## src/rtl/mips_run_ctrl.sv

```systemverilog
// Run/step sequencer for the pipelined MIPS core: produces the global pipeline
// advance enable, the clear pulse to the pipeline and an enabled-cycle count.
module mips_run_ctrl #(
   parameter int unsigned len_data     = 32,
   parameter int unsigned clear_cycles = 2
) (
   input  logic                clk,
   input  logic                reset,
   input  logic                cmd_valid,
   input  logic [1:0]          cmd_code,
   output logic                cmd_ready,
   input  logic                halt_flag_wb,
   output logic                ctrl_clk_mips,
   output logic                mips_reset,
   output logic [len_data-1:0] cycle_count,
   output logic                step_done,
   output logic                done,
   output logic [2:0]          state
);

   typedef enum logic [2:0] {
      S_IDLE   = 3'd0,
      S_RUN    = 3'd1,
      S_STEP   = 3'd2,
      S_PAUSED = 3'd3,
      S_DONE   = 3'd4,
      S_CLEAR  = 3'd5
   } state_t;

   typedef enum logic [1:0] {
      C_RUN   = 2'b00,
      C_STEP  = 2'b01,
      C_STOP  = 2'b10,
      C_CLEAR = 2'b11
   } cmd_t;

   state_t              state_q, state_d;
   logic [3:0]          clr_cnt_q, clr_cnt_d;
   logic [len_data-1:0] count_q, count_d;
   logic                run_en_q, ready_q, mreset_q, step_done_q, done_q;
   logic                accept, enter_clear;
   cmd_t                cmd;

   assign cmd    = cmd_t'(cmd_code);
   assign accept = cmd_valid && ready_q;

   always_comb begin
      state_d     = state_q;
      clr_cnt_d   = clr_cnt_q;
      count_d     = count_q;
      enter_clear = 1'b0;

      if (run_en_q && (count_q != '1))
         count_d = count_q + len_data'(1);

      unique case (state_q)
         S_IDLE, S_PAUSED: begin
            if (accept) begin
               unique case (cmd)
                  C_RUN:   state_d = S_RUN;
                  C_STEP:  state_d = S_STEP;
                  C_CLEAR: enter_clear = 1'b1;
                  default: ;
               endcase
            end
         end
         // CLEAR beats halt, halt beats STOP
         S_RUN: begin
            if (accept && (cmd == C_CLEAR))
               enter_clear = 1'b1;
            else if (halt_flag_wb)
               state_d = S_DONE;
            else if (accept && (cmd == C_STOP))
               state_d = S_PAUSED;
         end
         S_STEP:
            state_d = halt_flag_wb ? S_DONE : S_PAUSED;
         S_DONE: begin
            if (accept && (cmd == C_CLEAR))
               enter_clear = 1'b1;
         end
         S_CLEAR: begin
            if (clr_cnt_q == 4'd0)
               state_d = S_IDLE;
            else
               clr_cnt_d = clr_cnt_q - 4'd1;
         end
         default: state_d = S_IDLE;
      endcase

      if (enter_clear) begin
         state_d   = S_CLEAR;
         clr_cnt_d = 4'(clear_cycles - 1);
         count_d   = '0;
      end
   end

   // Outputs are registered from the next state so they stay exact decodes of state_q.
   always_ff @(posedge clk) begin
      if (reset) begin
         state_q     <= S_IDLE;
         clr_cnt_q   <= '0;
         count_q     <= '0;
         run_en_q    <= 1'b0;
         ready_q     <= 1'b1;
         mreset_q    <= 1'b0;
         step_done_q <= 1'b0;
         done_q      <= 1'b0;
      end else begin
         state_q     <= state_d;
         clr_cnt_q   <= clr_cnt_d;
         count_q     <= count_d;
         run_en_q    <= (state_d == S_RUN) || (state_d == S_STEP);
         ready_q     <= !((state_d == S_STEP) || (state_d == S_CLEAR));
         mreset_q    <= (state_d == S_CLEAR);
         step_done_q <= (state_q == S_STEP);
         done_q      <= (state_d == S_DONE);
      end
   end

   assign state         = state_q;
   assign ctrl_clk_mips = run_en_q;
   assign cmd_ready     = ready_q;
   assign mips_reset    = mreset_q;
   assign cycle_count   = count_q;
   assign step_done     = step_done_q;
   assign done          = done_q;

endmodule

```

## config.mk

```make
export PLATFORM = asap7
export DESIGN_NAME = mips_run_ctrl
export DESIGN_NICKNAME = d
export VERILOG_FILES = /design/src/rtl/mips_run_ctrl.sv
export SDC_FILE = /design/constraint.sdc
export NUM_CORES = 1
export LEC_CHECK = 0
export ABC_CLOCK_PERIOD_IN_PS = 867
export BUFFER_PORTS_ARGS = -buffer_cell BUFx2_ASAP7_75t_R
export CAP_MARGIN = 20
export CELL_PAD_IN_SITES_DETAIL_PLACEMENT = 0
export CELL_PAD_IN_SITES_GLOBAL_PLACEMENT = 2
export CORE_AREA = 1 1 10.4 10.6
export CORNER = WC
export CTS_BUF_LIST = BUFx8_ASAP7_75t_R
export CTS_CLUSTER_SIZE = 10
export DETAILED_ROUTE_END_ITERATION = 16
export DIE_AREA = 0 0 11.4 11.6
export PLACE_DENSITY_LB_ADDON = 0.1
export SYNTH_ARGS = -nofsm -noshare
export SYNTH_HDL_FRONTEND = slang
export SYNTH_SLANG_ARGS = --single-unit
export TNS_END_PERCENT = 10
```

## constraint.sdc

```tcl
# times in ps, capacitances in fF
create_clock -name clk -period 867 [get_ports clk]
set_input_delay 43.35 -clock clk [delete_from_list [all_inputs] [get_ports clk]]
set_output_delay 43.35 -clock clk [all_outputs]
set_load 2 [all_outputs]
```

==> results_dict.tcl <==
set metrics [dict create \
    status "finished clean" \
    slowest_stage "DFFHQNx1" \
    relSlewSlack 0.4616 \
    fin_util 0.4416 \
    dieArea_um2 132.2 \
    numClockSinks 44 \
    hold_violations 0 \
    routedWlPerCell_um 1.654 \
    avgViaCountPerCell 6.152 \
    final_nets 316 \
    dpl.hpwl_um 478.3 \
    cts_hold_buf 0 \
    grt_overflow 0 \
    clk_latency_ps 69 \
    critPathTopFamily "simple AND/OR/NAND/NOR gates" \
    power.leakage_nw 510.6 \
    ir_worst_vdd_mv 0.8630 \
    start_kind "flip-flop" \
    clock_path_buffers 2 \
    grt.total_usage 0.05968 \
    io_pins 46 \
    diodes 0 \
    synth.avg_cell_area_um2 0.1230 \
    die_h_um 11.60 \
    critPathKind "reg2reg" \
    netlist_area_um2 33.94 \
    fin_setup_tns_ps 0 \
    synth_cell_types 29 \
    drive_above_1_share 0.3215 \
    yosysSeqAreaShare 0.3780 \
    critPathCaptureType "flip-flop" \
    cts_tree "done" \
    vias 2344 \
    clk_root_buffer_cell "BUFx8" \
    hold-worst-slack_ps 3.833 \
    ant_nets 0 \
    grt_pass1_vias 2245 \
    gp_congestion 0.5247 \
    die_x_um 11.40 \
    synthArstFlopShare 0 \
    initial_utilization 0.3845 \
    cp.required_ps 930 \
    ys.flop_type "DFFHQNx1" \
    cp_data_arrival_time_ps 571 \
    grt_pass1_wl_um 1047 \
    area_growth_pct 14.86 \
    grt_max_degree 31 \
    core_area_um2 88.28 \
    path_buf_inv 0 \
    hp-class "in2reg" \
    cts_resized 0 \
    period_minus_slack_ps 508.8 \
    drcViolationCount 0 \
    htreeDepth 2 \
    report.final.slew_viol_count 0 \
    ys_warn_count 1 \
    portBuffers 45 \
    cts_made_buffers 5 \
    cp_cell_sequence "OR4x1 > OR3x1 > OR5x1 > OR5x1 > OA211x2" \
    maxCapViolCount 0 \
    crit_path_max_incr_delay_ps 109 \
    finalCritPeriodShare 0.5869 \
    drt-total-wl_um 630 \
    clk_transition_reported_paths_ps 25 \
    cp_common_cell "OR5x1" \
    drt_iter0_markers 57 \
    clock.fmax_ghz 1.965 \
    rows 35 \
    pwr_density_cell_nw_per_um2 2553 \
    fin_skew_ps 3.722 \
    rsz0062_at_grt "false" \
    synth_seq_cells 44 \
    dr.pass1.iters 2 \
    synthCells 276 \
    final-setup-viol-count 0 \
    nFillCells 487 \
    synth_nets 282 \
    worst-slew-pin-transition_ps 172.3 \
    cp_max_fo 5 \
    postCtsSetupBuffers 0 \
]
[cells in the final DEF (no fill, tap or decap)]
cell	synthesis	routed
AND5x1	1	1
OR4x1	12	12
OR3x1	13	13
AOI21x1	11	11
INVx4	0	1
BUFx8	0	6
AND3x2	1	1
NOR2x1	14	14
AOI211x1	4	4
BUFx2	16	45
AO21x2	1	1
OA31x2	1	1
INVx1	49	50
DFFHQNx1	44	44
XNOR2x2	10	10
AND3x1	15	15
AND4x1	8	8
OAI21x1	11	11
OR4x2	1	1
AO32x1	1	1
NAND2x1	8	8
OR5x1	6	6
OR2x2	13	13
AO221x1	1	1
NOR3x1	3	3
AO21x1	9	9
OA211x2	7	7
AO31x2	1	1
OA21x2	1	1
AND2x2	12	12
[flip-flops by register name, indices dropped and copies added, names as in the netlist]
| register | flops |
|---|---|
| clr_cnt_q | 4 |
| state | 3 |
| mips_reset | 1 |
| cycle_count | 32 |
| cmd_ready | 1 |
| done | 1 |
| ctrl_clk_mips | 1 |
| step_done | 1 |
[stage by stage]
step / total power [mW] / setup slack (ps) / area [um^2] / cells
global placement: 0.06653 / 367.1 / 37.81 / 373
floorplan: 0.06403 / 357.1 / 33.94 / 276
CTS: 0.1004 / 356.9 / 38.99 / 381
global route: 0.1027 / 347.5 / 38.99 / 381
detailed placement: 0.06637 / 362.0 / 37.81 / 373
finish: 0.09953 / 358.2 / 38.99 / 381
[final timing paths]
check                  start               to  slack, ps  cells after the start
max          cycle_count[14]  cycle_count[30]        358                      5
min reg2reg  cycle_count[31]  cycle_count[31]         88                      1
min                    reset     clr_cnt_q[0]          4                      2
max reg2reg  cycle_count[14]  cycle_count[30]        358                      5
[where the power goes]
group / total, mW / leakage [nW] / switching (mW) / internal, mW
clock: 0.0349 / 21.6 / 0.0159 / 0.0190
sequential: 0.0514 / 112 / 0.00182 / 0.0494
combinational: 0.0133 / 377 / 0.00723 / 0.00566
[cell usage after synthesis (8+ instances only)]
master	number	area, um^2
OAI21x1	11	1.283
OR4x1	12	1.225
AND2x2	12	1.050
NOR2x1	14	1.225
AND3x1	15	1.312
INVx1	49	2.143
OR2x2	13	1.137
DFFHQNx1	44	12.83
AOI21x1	11	1.283
BUFx2	16	1.166
AND4x1	8	0.8165
AO21x1	9	0.7873
OR3x1	13	1.137
XNOR2x2	10	1.604
NAND2x1	8	0.6998
[metal layers]
layer | global-route usage | vias to the layer above | routed length (um)
M7 | 0 | - | 0
M6 | 0 | 0 | 0
M5 | 0.01651 | 0 | 17
M4 | 0.02365 | 23 | 49
M3 | 0.1064 | 108 | 270
M2 | 0.1462 | 1225 | 292
M1 | - | 988 | -
[cell families after synthesis]
| kind of cell | synth area share |
|---|---|
| AND/OR/NAND/NOR | 0.2981 |
| buffers and inverters | 0.1061 |
| AO/OA/AOI/OAI | 0.1705 |
| flip-flops | 0.3780 |
| XOR/XNOR | 0.04725 |
[cell type report]
cell class | instances | area [um^2] | area share
multi-input combinational | 165 | 17.51 | 0.4491
sequential | 44 | 12.83 | 0.3291
timing repair buffer | 45 | 3.281 | 0.08414
inverter | 49 | 2.143 | 0.05497
tap | 70 | 2.041 | 0.05236
clock buffer | 6 | 1.050 | 0.02693
clock inverter | 2 | 0.1312 | 0.003366
No activity file was read; power rests on OpenSTA's default activity.
